### src/rtl/seg_display_mux.sv
`default_nettype none
// ============================================================================
// Module   : seg_display_mux
// Purpose  : Time-multiplexed 4-digit seven-segment driver. Captures the four
//            BCD digits once per scan frame, decodes them to active-low
//            segments, and drives one active-low anode per slot with optional
//            per-digit blinking for adjust mode.
// Revision : 1.0 - initial release
// ============================================================================
module seg_display_mux #(
  parameter int unsigned REFRESH_DIV = 100000,   // clock cycles per digit slot
  parameter int unsigned BLINK_DIV   = 25000000  // clock cycles per blink phase
) (
  input  logic       clk_100mhz,
  input  logic       rst,
  input  logic [3:0] digit0,
  input  logic [3:0] digit1,
  input  logic [3:0] digit2,
  input  logic [3:0] digit3,
  input  logic       blink_en,
  input  logic [3:0] blink_mask,
  output logic       CA,
  output logic       CB,
  output logic       CC,
  output logic       CD,
  output logic       CE,
  output logic       CF,
  output logic       CG,
  output logic       AN0,
  output logic       AN1,
  output logic       AN2,
  output logic       AN3
);

  localparam int unsigned c_refresh_w = (REFRESH_DIV > 1) ? $clog2(REFRESH_DIV) : 1;
  localparam int unsigned c_blink_w   = (BLINK_DIV > 1)   ? $clog2(BLINK_DIV)   : 1;
  localparam logic [c_refresh_w-1:0] c_refresh_last = c_refresh_w'(REFRESH_DIV - 1);
  localparam logic [c_blink_w-1:0]   c_blink_last   = c_blink_w'(BLINK_DIV - 1);

  logic [c_refresh_w-1:0] refresh_cnt_q, refresh_cnt_d;
  logic [1:0]             scan_idx_q, scan_idx_d;
  logic [c_blink_w-1:0]   blink_cnt_q, blink_cnt_d;
  logic                   blink_phase_q, blink_phase_d;
  logic [3:0]             shadow_q [4];
  logic [3:0]             shadow_d [4];
  logic                   load_pending_q;
  logic [3:0]             an_q, an_d;
  logic [6:0]             seg_q, seg_d;

  logic tick;
  logic blink_wrap;
  logic capture;
  logic blank;

  // BCD to {a,b,c,d,e,f,g}, 0 = segment lit; non-BCD codes show nothing
  function automatic logic [6:0] bcd_to_seg(input logic [3:0] bcd);
    case (bcd)
      4'd0:    bcd_to_seg = 7'b0000001;
      4'd1:    bcd_to_seg = 7'b1001111;
      4'd2:    bcd_to_seg = 7'b0010010;
      4'd3:    bcd_to_seg = 7'b0000110;
      4'd4:    bcd_to_seg = 7'b1001100;
      4'd5:    bcd_to_seg = 7'b0100100;
      4'd6:    bcd_to_seg = 7'b0100000;
      4'd7:    bcd_to_seg = 7'b0001111;
      4'd8:    bcd_to_seg = 7'b0000000;
      4'd9:    bcd_to_seg = 7'b0000100;
      default: bcd_to_seg = 7'b1111111;
    endcase
  endfunction

  // Slot timing, scan position, free-running blink phase and frame capture
  always_comb begin
    tick          = (refresh_cnt_q == c_refresh_last);
    blink_wrap    = (blink_cnt_q == c_blink_last);
    refresh_cnt_d = tick ? '0 : refresh_cnt_q + 1'b1;
    scan_idx_d    = tick ? scan_idx_q + 2'd1 : scan_idx_q;
    blink_cnt_d   = blink_wrap ? '0 : blink_cnt_q + 1'b1;
    blink_phase_d = blink_wrap ? ~blink_phase_q : blink_phase_q;
    // Digits are only sampled at the end of the last slot of a frame (or right
    // after reset) so a frame never mixes old and new values.
    capture       = (tick && (scan_idx_q == 2'd3)) || load_pending_q;
    shadow_d[0]   = capture ? digit0 : shadow_q[0];
    shadow_d[1]   = capture ? digit1 : shadow_q[1];
    shadow_d[2]   = capture ? digit2 : shadow_q[2];
    shadow_d[3]   = capture ? digit3 : shadow_q[3];
  end

  // Next output pattern: one anode for the current slot unless that digit blinks off
  always_comb begin
    an_d  = 4'hF;
    blank = blink_en & blink_mask[scan_idx_q] & blink_phase_q;
    if (!blank) begin
      an_d[scan_idx_q] = 1'b0;
    end
    seg_d = bcd_to_seg(shadow_q[scan_idx_q]);
  end

  // State and output registers; reset darkens the display immediately
  always_ff @(posedge clk_100mhz or posedge rst) begin
    if (rst) begin
      refresh_cnt_q  <= '0;
      scan_idx_q     <= 2'd0;
      blink_cnt_q    <= '0;
      blink_phase_q  <= 1'b0;
      shadow_q[0]    <= 4'd0;
      shadow_q[1]    <= 4'd0;
      shadow_q[2]    <= 4'd0;
      shadow_q[3]    <= 4'd0;
      load_pending_q <= 1'b1;
      an_q           <= 4'hF;
      seg_q          <= 7'h7F;
    end else begin
      refresh_cnt_q  <= refresh_cnt_d;
      scan_idx_q     <= scan_idx_d;
      blink_cnt_q    <= blink_cnt_d;
      blink_phase_q  <= blink_phase_d;
      shadow_q[0]    <= shadow_d[0];
      shadow_q[1]    <= shadow_d[1];
      shadow_q[2]    <= shadow_d[2];
      shadow_q[3]    <= shadow_d[3];
      load_pending_q <= 1'b0;
      an_q           <= an_d;
      seg_q          <= seg_d;
    end
  end

  assign {CA, CB, CC, CD, CE, CF, CG} = seg_q;
  assign {AN3, AN2, AN1, AN0}         = an_q;

endmodule
`default_nettype wire

### config.mk
export PLATFORM = ihp-sg13g2
export DESIGN_NAME = seg_display_mux
export DESIGN_NICKNAME = d
export VERILOG_FILES = /design/src/rtl/seg_display_mux.sv
export SDC_FILE = /design/constraint.sdc
export NUM_CORES = 1
export LEC_CHECK = 0
export CAP_MARGIN = 10
export CELL_PAD_IN_SITES_DETAIL_PLACEMENT = 0
export CELL_PAD_IN_SITES_GLOBAL_PLACEMENT = 1
export CORE_MARGIN = 25
export CORE_UTILIZATION = 45
export DETAILED_ROUTE_END_ITERATION = 7
export DONT_BUFFER_PORTS = 1
export GPL_TIMING_DRIVEN = 0
export PLACE_DENSITY = 0.81
export SLEW_MARGIN = 20
export SYNTH_ARGS = -nofsm -noshare
export SYNTH_HDL_FRONTEND = slang
export SYNTH_SLANG_ARGS = --single-unit
### constraint.sdc
create_clock -name clk_100mhz -period 2.25 [get_ports clk_100mhz]
set_clock_uncertainty 0.2 [all_clocks]
set_input_delay 0.1125 -clock clk_100mhz [delete_from_list [all_inputs] [get_ports clk_100mhz]]
set_output_delay 0.1125 -clock clk_100mhz [all_outputs]
set_load 0.1 [all_outputs]
**Yosys cells after proc, flatten, opt, wreduce, memory -nomap -nowiden**

Memory sizes are Yosys's and may differ from the RTL's. A register that Yosys moved wholly into a read port is not among the register bits.
Index checks and enable logic that the tools add are counted.
Widths: inputs -> output; s select.

- Register bits: 66
- Memory bits (read-only): 112
- Bits of input ports: 23
- Output and inout bits: 11
- Logic and storage cells: 38
- Memories kept: 1

- $add $sub $neg: 3
- Magnitude comparators: 3
- Equal/unequal tests: 3
- Muxes and demuxes: 10
- Bitwise logic cells: 5
- Reductions and logical operators: 3

Memories:

| memory | words | width | read ports | clocked after memory_dff | wr ports | line | source |
|---|---|---|---|---|---|---|---|
| (name not given) | 16 | 7 | 1 | 1 | 0 | 57 | `case (bcd)` |

Operators by type and width:

| kind | count |
|---|---|
| $add 25x1->25 const B | 1 |
| $eq 25x25->1 const B | 1 |
| $mux 25 | 1 |
| $add 17x1->17 const B | 1 |
| $eq 17x17->1 const B | 1 |
| $mux 17 | 1 |
| $mux 4 | 3 |
| $bmux 4 s2 | 1 |
| $not 4->4 | 1 |
| $ge 3x3->1 const B | 1 |
| $lt 2x3->1 const B | 1 |
| $not 2->3 | 1 |
| $add 2x1->2 const B | 1 |
| $and 1x1->1 | 2 |
| $bmux 1 s2 | 1 |
| $demux 1 s2 | 1 |
| $eq 2x2->1 const B | 1 |
| $ge 2x1->1 const B | 1 |
| $logic_and 1x1->1 | 2 |
| $mux 1 | 2 |
| $logic_or 1x1->1 | 1 |
| $not 1->1 | 1 |

**Depth between registers and ports, before layout**

Gate-level depths: netlist of run 1.

- Word-level depth: 6
- Depth in mapped cells: 6
- Mapped depth without buffers: 4

**Worst setup path after synthesis of run 1**

No wires, ideal clock.

- Kind: reg-to-reg
- Start point: register refresh_cnt_q[0]
- End point: register shadow_q[0] (netlist name)
- Setup time: 120 ps
- Arrival: 1,125 ps
- Data required time: 1,930 ps
- Path slack: 804 ps
- Cell stages (with the launch flop): 6
- Buffers on the path: 1
- Clock period less this slack: 1,446 ps
- Path through: dfrbpq_1 nand4_1 nor4_2 buf_8 nand4_1 nand3_1

- Longest elaborated chain between the ends: 3

Ends and longest elaborated chain:

| what | line | source |
|---|---|---|
| start: declaration | 40 | `logic [c_refresh_w-1:0] refresh_cnt_q, refresh_cnt_d;` |
| start signal: assignment | 114 | `refresh_cnt_q <= refresh_cnt_d;` |
| $eq 17x17->1 | 74 | `tick = (refresh_cnt_q == c_refresh_last);` |
| $logic_and 1x1->1 | 82 | `capture = (tick && (scan_idx_q == 2'd3)) \|\| load_pending_q;` |
| $logic_or 1x1->1 | 82 |  |
| end: declaration | 44 | `logic [3:0] shadow_q [4];` |

No other way between the ends.
A chain may end at the register's enable or synchronous reset.

**Final worst setup path of run 1**

- Start point: register blink_cnt_q[11]
- End point: register blink_cnt_q[16]

- Longest elaborated chain between the ends: 2
- Elaborated cells between the ends (all ways): 3

Ends and longest elaborated chain:

| what | line | source |
|---|---|---|
| start: declaration | 42 | `logic [c_blink_w-1:0] blink_cnt_q, blink_cnt_d;` |
| start signal: assignment | 116 | `blink_cnt_q <= blink_cnt_d;` |
| $add 25x1->25 / $eq 25x25->1 (equally long branches) | 78, 75 |  |
| $mux 25 (*) | 78 | `blink_cnt_d = blink_wrap ? '0 : blink_cnt_q + 1'b1;` |
| net blink_cnt_d[16] | 42 |  |

The timed path passes the listed nets; every way through them passes the cells marked *.

==> results of run 1 <==
state kept, by name, indices dropped and copies added (netlist names):
register,count
blink_phase_q,1
load_pending_q,1
scan_idx_q,2
shadow_q,16
blink_cnt_q,25
an_q,4
refresh_cnt_q,17
seg_q,7
where the power goes:
group | internal (W) | switching, W | total, W
combinational | 0.0000665 | 0.000146 | 0.000213
clock | 0.000544 | 0.000352 | 0.000897
sequential | 0.00178 | 0.0000129 | 0.00180
metal layers:
metal | track usage (%) | wire [um] | share of wire [%] | up-vias
Metal4 | 0 | 268 | 2.2 | 0
Metal1 | - | - | - | 1567
Metal5 | 0 | 0 | 0 | -
Metal2 | 14.43 | 6531 | 54 | 1441
Metal3 | 9.052 | 5286 | 44 | 70
timing repair:
action / 4_1_cts / 5_1_grt
hold buffers: 25 / 0
setup endpoints to repair: 0 / 0
endpoints found under the hold margin: 25 / 0
through the flow:
stage / util, % / setup slack [ns] / cell area, um2 / total power [W] / std cells
final: 54.85 / 0.3554 / 7806 / 0.002906 / 457
after CTS: 54.85 / 0.3714 / 7806 / 0.002918 / 457
after global routing: 54.85 / 0.1874 / 7806 / 0.002988 / 457
after floorplan: - / 0.4585 / 6735 / 0.001966 / 376
after detailed placement: 48.96 / 0.4047 / 6967 / 0.001998 / 408
after global placement: 47.33 / 0.01329 / 6735 / 0.001991 / 376
placed cells by master (no fill, tap or decap), drive strengths merged:
cell type and count:
nor4 7, o21ai 31, xnor2 23, nor2 12, a21o 1, a22oi 17
mux2 2, inv 30, and3 3, nand4 33, or3 10, nor2b 2
nand3 28, or4 3, or2 4, dfrbpq 73, a21oi 17, buf 70
dlygate4sd3 25, and4 5, mux4 4, nor3 6, nand2b 2, xor2 8
and2 24, a221oi 1, tiehi 1, nand2 15
how the worst max path moves through the flow:
stage / end / slack [ns] / cells past startpoint
after floorplan: an_q[0]$_DFF_PP1_ / 0.46 / 1
after global placement: shadow_q[15]$_DFFE_PP0P_ / 0.01 / 1
after detailed placement: blink_cnt_q[11]$_DFF_PP0_ / 0.40 / 8
after CTS: blink_cnt_q[16]$_DFF_PP0_ / 0.37 / 8
after global routing: blink_cnt_q[16]$_DFF_PP0_ / 0.19 / 8
final: blink_cnt_q[16]$_DFF_PP0_ / 0.36 / 8
worst max-delay path, delay by kind of cell, from the launching register on:
| kind | cells | cell delay [ns] |
|---|---|---|
| compound gates | 1 | 0.09 |
| buf+inv | 4 | 0.62 |
| simple gates | 3 | 0.61 |
| flops | 1 | 0.23 |
kinds of logic (layout without fill, tap and decap cells):
group | Yosys count | count (layout) | synth area share (%)
flip-flops | 73 | 73 | 53.10
AND/OR/NAND/NOR | 154 | 154 | 22.77
XOR/XNOR | 31 | 31 | 6.682
AO/OA/AOI/OAI | 67 | 67 | 9.609
multiplexers | 6 | 6 | 2.802
buffers and inverters | 44 | 125 | 4.930
other | 1 | 1 | 0.1078
cell type report:
class / instances / share of cell area (%)
buffer: 21 / 2.650
clock buffer: 17 / 5.021
clock inverter: 7 / 0.4881
inverter: 23 / 1.604
multi-input combinational: 258 / 36.12
sequential: 73 / 45.82
tie: 1 / 0.09298
timing repair buffer: 57 / 8.205
==> metrics, run 1 <==
Clock Pin Slew Worst Setup and Hold Paths=0.03 ns; Synth area leaders=dfrbpq_1 (53%), nand4_1 (5.3%), xnor2_1 (5.0%); GRT overflow=0; Worst setup EP type=flop; ant diodes=0; CORE AREA=14230 um2; Max Clk Rate=527.8 MHz; crit-path cells=and4_1 > buf_2 > buf_1 > nand4_1 > nor4_1 > buf_1 > buf_1 > a21oi_1; r2r setup slk=0.36 ns; fraction of layout cells with a size suffix above 1=5.470%; sequential area share after synthesis=53.10%; first-pass GRT wire length=19650 um; WL per Instance=26.45 um; initial core utilization=47.33%; count of final max-slew check failures=0; Min-Delay Endpoint=blink_phase_q$_DFFE_PP0P_; Fin Setup TNS=0 ns; synthesized area=6735 um2; GRT Overall Usage=5.719%; DR vias=3078; CTS tree=done; n_taps=0; RSZ-0062 raised after global routing=no; drt first-iter violations=157; Setup CP Type=flop to flop; number of max-cap violations=0; Die Ht=172.3 um; register area=3576 um2; I/O Buffers=0; Num CTS Buffers=17; Critical R2R Capture=blink_cnt_q[16]$_DFF_PP0_; Max IR drop VDD=8.979 mV; Detailed Routing Iterations Pass 1=4; Final setup viols=0; number of global-route vias before repair=3163; WHS Path Cells=1; Hold Path Class=flop to flop; Clk Latency, worst-skew pair=0.33 ns; Worst setup startpoint=blink_cnt_q[11]$_DFF_PP0_; I/O pin count=34; Tmin final=1.895 ns; Synthesized Nets=399; Vias/cell=6.735; hpwl dp=8725 um; area delta synth->final=15.89%; Reg2Reg Depth=8; relative slew slack=82.91%; min-delay src=blink_phase_q$_DFFE_PP0P_; Pleak=451.5 nW; failing checks=fanout limit; Hold Slack=0.07830 ns; synth warn=1; post-synth top area cell=dfrbpq_1; Die W=172.3 um; power per standard cell area=372.3 nW/um2; CTS sink count=73; CTS resizes=0; largest net degree at the start of global routing=17; Clock Path Buffers=2; top-count cell post-synth=dfrbpq_1; Synth top area share=53.10%; distinct cell type count after synthesis=30; WL final=12090 um; Reg-to-Reg Start=blink_cnt_q[11]$_DFF_PP0_; Synth Instances=376; Critical Path Source Type=flop; worst slew pin tran=0.4285 ns; # nets final=475; outcome=finished, violations left; Filler Cell Count=756; Post-route DRC=0; num rows=31; htree depth=4; commonest cells in the netlist=dfrbpq_1 (73), nand4_1 (33), o21ai_1 (31); slowest cell delay on critical path=0.26 ns; Hold Fails Final Rpt=0; slowest CP cell=nor4_1; setup bufs post-CTS=0; critical path arrival=1.89 ns; WP data required=2.25 ns; Tcrit/Tclk final=84.21%; max-fanout violation count=1; Mapped Avg Cell Area=17.91 um2; Die ar.=29700 um2; Main synth FF type=dfrbpq_1; GP Congestion=0.4948; register bit total from synthesis=73; clock root cell=buf_4; initial antenna violation count=0; crit-path max FO=8; post-route antenna net violation count=0; multi-input logic area=2820 um2; Crit path top cell by count=buf_1
(Power assumes the default switching activity.)
==> inputs of run 2 (changes only) <==
Settings changed: ABC_AREA set to 1, PLACE_DENSITY 0.81 to 0.82.
Clock period 2.25 ns to 1.9 ns, I/O delays scaled along.
==> metrics, run 2 <==
outcome=finished, violations left (unchanged); failing checks=fanout limit (unchanged); first-pass GRT wire length=15900 um (was 19650 um); worst slew pin tran=0.4299 ns (was 0.4285 ns); ant diodes=0 (unchanged); GP Congestion=0.4997 (was 0.4948); Hold Fails Final Rpt=0 (unchanged); DR vias=2370 (was 3078); area delta synth->final=23.58% (was 15.89%); Mapped Avg Cell Area=19.24 um2 (was 17.91 um2); Hold Path Class=input port to flop (was flop to flop); Num CTS Buffers=17 (unchanged); largest net degree at the start of global routing=17 (unchanged); commonest non-fill, non-tap cell in the layout=buf_1 (was dfrbpq_1); Final Non-Filler Cells=414 (was 457); register area=3585 um2 (was 3576 um2); CP top delay family=buffers and inverters (unchanged); CP Depth=12 (was 8); Clock Path Buffers=2 (unchanged); CORE AREA=12310 um2 (was 14230 um2); Final setup viols=0 (unchanged); WP data required=1.92 ns (was 2.25 ns); post-synth top area cell=dfrbpq_1 (unchanged); slowest cell delay on critical path=0.19 ns (was 0.26 ns); number of max-cap violations=0 (unchanged); WL per Instance=23.44 um (was 26.45 um); most frequent cells in the layout=buf_1 (69), dfrbpq_1 (68), inv_1 (48) (was dfrbpq_1 (73), buf_1 (47), nand4_1 (33)); Die W=162.9 um (was 172.3 um); RSZ-0062 raised after global routing=yes (was no); Vias/cell=5.725 (was 6.735); Metal4 wire len=183 um (was 268 um); GRT overflow=0 (unchanged); Pleak=375.4 nW (was 451.5 nW); commonest cells in the netlist=dfrbpq_1 (73), inv_1 (43), nor2_1 (27) (was dfrbpq_1 (73), nand4_1 (33), o21ai_1 (31)); critical path endpoint=shadow_q[4]$_DFFE_PP0P_ (was blink_cnt_q[16]$_DFF_PP0_); count of final max-slew check failures=0 (unchanged); Post-route DRC=0 (unchanged); Max Clk Rate=535.4 MHz (was 527.8 MHz); slowest CP cell=dfrbpq_1 (was nor4_1); # nets final=432 (was 475); Tmin final=1.868 ns (was 1.895 ns); Critical R2R Capture=shadow_q[4]$_DFFE_PP0P_ (was blink_cnt_q[16]$_DFF_PP0_); num rows=29 (was 31); max-fanout violation count=1 (unchanged); relative slew slack=82.85% (was 82.91%); register bit total from synthesis=73 (unchanged); Max IR drop VDD=4.995 mV (was 8.979 mV); Reg2Reg Depth=12 (was 8); multi-input logic area=1927 um2 (was 2820 um2); number of global-route vias before repair=2510 (was 3163); hpwl dp=6200 um (was 8725 um); Filler Cell Count=617 (was 756); post-route antenna net violation count=0 (unchanged); Setup CP Type=flop to flop (unchanged); Clock Pin Slew Worst Setup and Hold Paths=0.03 ns (about the same); fraction of layout cells with a size suffix above 1=13.04% (was 5.470%); Detailed Routing Iterations Pass 1=4 (unchanged); Reg-to-Reg Start=refresh_cnt_q[2]$_DFF_PP0_ (was blink_cnt_q[11]$_DFF_PP0_); crit-path max FO=8 (unchanged); Largest register FFs=25 (unchanged); Critical Path Source Type=flop (unchanged); critical path arrival=1.88 ns (was 1.89 ns); sequential area share after synthesis=62.38% (was 53.10%); initial core utilization=46.57% (was 47.33%); Synth Instances=298 (was 376); synth warn=1 (unchanged); power per standard cell area=480.1 nW/um2 (was 372.3 nW/um2); Largest regs=blink_cnt_q x25, refresh_cnt_q x17, shadow_q x16 (unchanged); Die ar.=26530 um2 (was 29700 um2); r2r setup slk=0.03 ns (was 0.36 ns); initial antenna violation count=0 (unchanged); crit-path cells=nand3_1 > buf_1 > nor2b_2 > nand2_2 > buf_1 > nor4_2 > inv_1 > o21ai_1 > buf_4 > buf_2 > buf_4 > mux2_1 (was and4_1 > buf_2 > buf_1 > nand4_1 > nor4_1 > buf_1 > buf_1 > a21oi_1); Synth area leaders=dfrbpq_1 (62%), mux2_1 (5.1%), inv_1 (4.1%) (was dfrbpq_1 (53%), nand4_1 (5.3%), xnor2_1 (5.0%)); clock root cell=buf_4 (unchanged); Worst setup startpoint=refresh_cnt_q[2]$_DFF_PP0_ (was blink_cnt_q[11]$_DFF_PP0_); WL final=9706 um (was 12090 um); Crit path buffers/inverters=6 (was 4); Die Ht=162.9 um (was 172.3 um); distinct cell type count after synthesis=26 (was 30); drt first-iter violations=108 (was 157); Inst Count DP=312 (was 408); Fin Setup TNS=0 ns (unchanged); top-count cell post-synth=dfrbpq_1 (unchanged); I/O pin count=34 (unchanged); Tcrit/Tclk final=98.30% (was 84.21%); I/O Buffers=0 (unchanged); synthesized area=5734 um2 (was 6735 um2); Top reg by flops=blink_cnt_q (unchanged); WL Metal3=3932 um (was 5286 um); Metal2 WL=5570 um (was 6531 um); CTS sink count=73 (unchanged); Clk Latency, worst-skew pair=0.34 ns (was 0.33 ns); Final Util=57.54% (was 54.85%); Synth top area share=62.38% (was 53.10%); Main synth FF type=dfrbpq_1 (unchanged); CTS tree=done (unchanged); n_taps=0 (unchanged); Synthesized Nets=321 (was 399); Worst setup EP type=flop (unchanged); htree depth=4 (unchanged); GRT Overall Usage=5.428% (was 5.719%)
-- run 2: through the flow --
| stage | worst slack, ns | total power [W] | hold WS [ns] | instance area (um2) |
|---|---|---|---|---|
| floorplan | -0.06509 | 0.002316 | 0.02419 | 5737 |
| global placement | -0.3407 | 0.002340 | 0.02491 | 5737 |
| detailed placement | -0.4507 | 0.002344 | 0.02543 | 5839 |
| CTS | -0.0007694 | 0.003416 | 0.03181 | 7042 |
| global route | -0.1033 | 0.003509 | 0.008905 | 7085 |
| finish | 0.03238 | 0.003401 | 0.04871 | 7085 |
-- run 2: how the worst min path moves through the flow --
stage	startpoint	to	slack [ns]	cells past startpoint
3_3_place_gp	digit2[3]	shadow_q[7]$_DFFE_PP0P_	0.02	1
2_1_floorplan	digit1[3]	shadow_q[11]$_DFFE_PP0P_	0.02	1
6_report	digit2[3]	shadow_q[7]$_DFFE_PP0P_	0.05	2
4_1_cts	digit2[3]	shadow_q[7]$_DFFE_PP0P_	0.03	2
3_5_place_dp	digit0[2]	shadow_q[14]$_DFFE_PP0P_	0.03	1
5_1_grt	digit2[1]	shadow_q[5]$_DFFE_PP0P_	0.009	2
-- run 2: area by class of cell --
type / instances / share of cell area [%]
flip-flops and latches: 73 / 50.60
clock buffers: 17 / 5.531
repair buffers: 92 / 12.14
plain buffers: 3 / 0.4353
inverters: 44 / 3.457
multi-input cells: 177 / 27.20
tie cells: 1 / 0.1024
clock inverters: 7 / 0.5378
-- run 2: power breakdown --
group | internal [W] | switching [W] | total [W]
clock | 0.000645 | 0.000405 | 0.00105
sequential | 0.00212 | 0.0000153 | 0.00214
combinational | 0.0000635 | 0.000152 | 0.000216
total | 0.00283 | 0.000573 | 0.00340
-- run 2: logic make-up after synthesis --
family | synth area share (%)
muxes | 5.064
buffers and inverters | 4.589
other | 0.1266
DFF | 62.38
and+or+nand+nor | 17.60
xor gates and xnor gates | 5.570
AOI/OAI and AO/OA | 4.679
-- run 2: worst reg2reg max path, stage by stage, from the launching register on --
cell      delay (ns)
dfrbpq_1        0.19
nand3_1         0.11
buf_1           0.10
nor2b_2         0.07
nand2_2         0.07
buf_1           0.08
nor4_2          0.12
inv_1           0.11
o21ai_1         0.12
buf_4           0.15
buf_2           0.11
buf_4           0.14
mux2_1          0.17
-- run 2: timing repair --
item	in CTS	in global routing
gates cloned	0	0
setup buffers	61	14
setup endpoints to repair	28	25
resized for setup	11	14
pin swaps	14	15
hold buffers	19	0
endpoints found under the hold margin	29	0
-- run 2: per-layer routing --
metal | part of all wire, % | up-vias | global-route usage (%)
Metal1 | - | 1259 | -
Metal2 | 57 | 1066 | 14.69
Metal3 | 41 | 43 | 7.693
Metal4 | 1.9 | 2 | 0.1545
Metal5 | 0.21 | - | 0
==> inputs of run 3 (changes only) <==
Settings changed: CORE_ASPECT_RATIO set to 1.5.
==> metrics, run 3 (synthesized netlist as in run 2, its figures left out) <==
Tcrit/Tclk final=95.54% (was 98.30%); WL Metal3=3593 um (was 3932 um); Worst setup EP type=flop (unchanged); n_taps=0 (unchanged); Max Clk Rate=550.9 MHz (was 535.4 MHz); Clk Latency, worst-skew pair=0.33 ns (was 0.34 ns); post-route antenna net violation count=0 (unchanged); outcome=finished, violations left (unchanged); Hold Path Class=input port to flop (unchanged); Cell Area, Placed=5846 um2 (was 5839 um2); commonest non-fill, non-tap cell in the layout=dfrbpq_1 (was buf_1); initial antenna violation count=0 (unchanged); Critical R2R Capture=refresh_cnt_q[16]$_DFF_PP0_ (was shadow_q[4]$_DFFE_PP0P_); critical path arrival=1.82 ns (was 1.88 ns); first-pass GRT wire length=15300 um (was 15900 um); GRT overflow=0 (unchanged); crit-path max FO=4 (was 8); Pleak=390.1 nW (was 375.4 nW); Critical Path Source Type=flop (unchanged); WHS Path Cells=2 (unchanged); hpwl dp=6237 um (was 6200 um); CTS tree=done (unchanged); WL per Instance=23.94 um (was 23.44 um); # nets final=413 (was 432); Num CTS Buffers=17 (unchanged); multi-input logic area=1934 um2 (was 1927 um2); r2r setup slk=0.08 ns (was 0.03 ns); Fin Setup TNS=0 ns (unchanged); Hold Fails Final Rpt=0 (unchanged); CTS sink count=73 (unchanged); failing checks=fanout limit (unchanged); GP Congestion=0.5116 (was 0.4997); Largest regs=blink_cnt_q x25, refresh_cnt_q x17, shadow_q x16 (unchanged); Reg-to-Reg Start=refresh_cnt_q[0]$_DFF_PP0_ (was refresh_cnt_q[2]$_DFF_PP0_); Metal2 WL=5597 um (was 5570 um); number of max-cap violations=0 (unchanged); worst slew pin tran=0.4296 ns (was 0.4299 ns); WL final=9456 um (was 9706 um); fraction of layout cells with a size suffix above 1=14.43% (was 13.04%); register area=3585 um2 (unchanged); Top reg by flops=blink_cnt_q (unchanged); Metal4 wire len=265 um (was 183 um); I/O Buffers=0 (unchanged); Min-Delay Endpoint=shadow_q[11]$_DFFE_PP0P_ (was shadow_q[7]$_DFFE_PP0P_); Detailed Routing Iterations Pass 1=4 (unchanged); largest net degree at the start of global routing=17 (unchanged); num rows=36 (was 29); count of final max-slew check failures=0 (unchanged); number of global-route vias before repair=2354 (was 2510); Setup CP Type=flop to flop (unchanged); GRT Overall Usage=5.161% (was 5.428%); Final setup viols=0 (unchanged); CORE AREA=12480 um2 (was 12310 um2); Largest register FFs=25 (unchanged); max-fanout violation count=1 (unchanged); initial core utilization=45.96% (was 46.57%); Reg2Reg Depth=14 (was 12); Filler Cell Count=655 (was 617); Die ar.=26760 um2 (was 26530 um2); Max IR drop VDD=6.969 mV (was 4.995 mV); Post-route DRC=0 (unchanged); DR vias=2286 (was 2370); Vias/cell=5.787 (was 5.725); Final Util=55.90% (was 57.54%); relative slew slack=82.87% (was 82.85%); power per standard cell area=487.5 nW/um2 (was 480.1 nW/um2); Die Ht=188.2 um (was 162.9 um); Finished Cell Area=6975 um2 (was 7085 um2); drt first-iter violations=161 (was 108); most frequent cells in the layout=dfrbpq_1 (68), buf_1 (49), inv_1 (46) (was buf_1 (69), dfrbpq_1 (68), inv_1 (48)); min-delay src=digit1[3] (was digit2[3]); total power=0.003400 W (was 0.003401 W); Clock Path Buffers=2 (unchanged); htree depth=4 (unchanged); Tmin final=1.815 ns (was 1.868 ns); RSZ-0062 raised after global routing=yes (unchanged); area delta synth->final=21.65% (was 23.58%); Die W=142.2 um (was 162.9 um); clock root cell=buf_4 (unchanged); I/O pin count=34 (unchanged); WP data required=1.91 ns (was 1.92 ns); ant diodes=0 (unchanged); Clock Pin Slew Worst Setup and Hold Paths=0.03 ns (about the same)
[run 3: how the worst max path moves through the flow]
stage                                          start                           to  slack [ns]  cells after the start
after global routing      refresh_cnt_q[0]$_DFF_PP0_  refresh_cnt_q[16]$_DFF_PP0_       -0.07                     14
after CTS                   blink_cnt_q[1]$_DFF_PP0_     blink_cnt_q[8]$_DFF_PP0_       -0.02                     20
after global placement    refresh_cnt_q[0]$_DFF_PP0_      shadow_q[6]$_DFFE_PP0P_       -0.35                      9
after floorplan             blink_cnt_q[0]$_DFF_PP0_    blink_cnt_q[24]$_DFF_PP0_       -0.07                     11
after detailed placement  refresh_cnt_q[0]$_DFF_PP0_      shadow_q[7]$_DFFE_PP0P_       -0.51                     10
final                     refresh_cnt_q[0]$_DFF_PP0_  refresh_cnt_q[16]$_DFF_PP0_        0.08                     14
[run 3: per-layer routing]
metal   vias to the layer above  track usage, %  share of wire, %
Metal1                     1216               -                 -
Metal2                     1032           14.01                59
Metal3                       38           7.320                38
Metal4                        0               0               2.8
Metal5                        -               0                 0
[run 3: through the flow]
stage	cells	hold slack (ns)	setup slack [ns]
2_1_floorplan	298	0.02419	-0.06509
3_3_place_gp	298	0.02555	-0.3500
3_5_place_dp	313	0.02547	-0.5097
4_1_cts	383	0.04512	-0.02114
5_1_grt	395	0.03170	-0.07226
6_report	395	0.05461	0.08481
[run 3: cell type report]
| class | instances | area share (%) |
|---|---|---|
| Timing Repair Buffer | 73 | 10.59 |
| Sequential cell | 73 | 51.40 |
| Buffer | 3 | 0.4422 |
| Tie cell | 1 | 0.1041 |
| Clock inverter | 7 | 0.5463 |
| Multi-Input combinational cell | 177 | 27.73 |
| Clock buffer | 17 | 5.619 |
| Inverter | 44 | 3.564 |
[run 3: power by group]
part           switching [W]  internal [W]
logic               0.000152     0.0000651
registers          0.0000155       0.00212
clock network       0.000403      0.000645
total               0.000570       0.00283
[run 3: worst max-delay path, stage by stage (launching register included)]
cell and delay (ns):
dfrbpq_2 0.19, nand3_1 0.13, nor2b_2 0.09, nand2_2 0.07, nor2b_2 0.10, inv_2 0.05
nor3_2 0.09, and3_1 0.16, nand2_2 0.07, nor2b_2 0.08, nand2_2 0.07, nor2_2 0.09
nand3_1 0.12, xor2_1 0.13, nor2_1 0.06
[run 3: repair_timing]
action,4_1_cts,5_1_grt
setup buffers,27,14
pin swaps,11,17
hold buffers,19,0
resized for setup,10,16
endpoints found under the hold margin,24,0
endpoints found under the setup margin,29,22
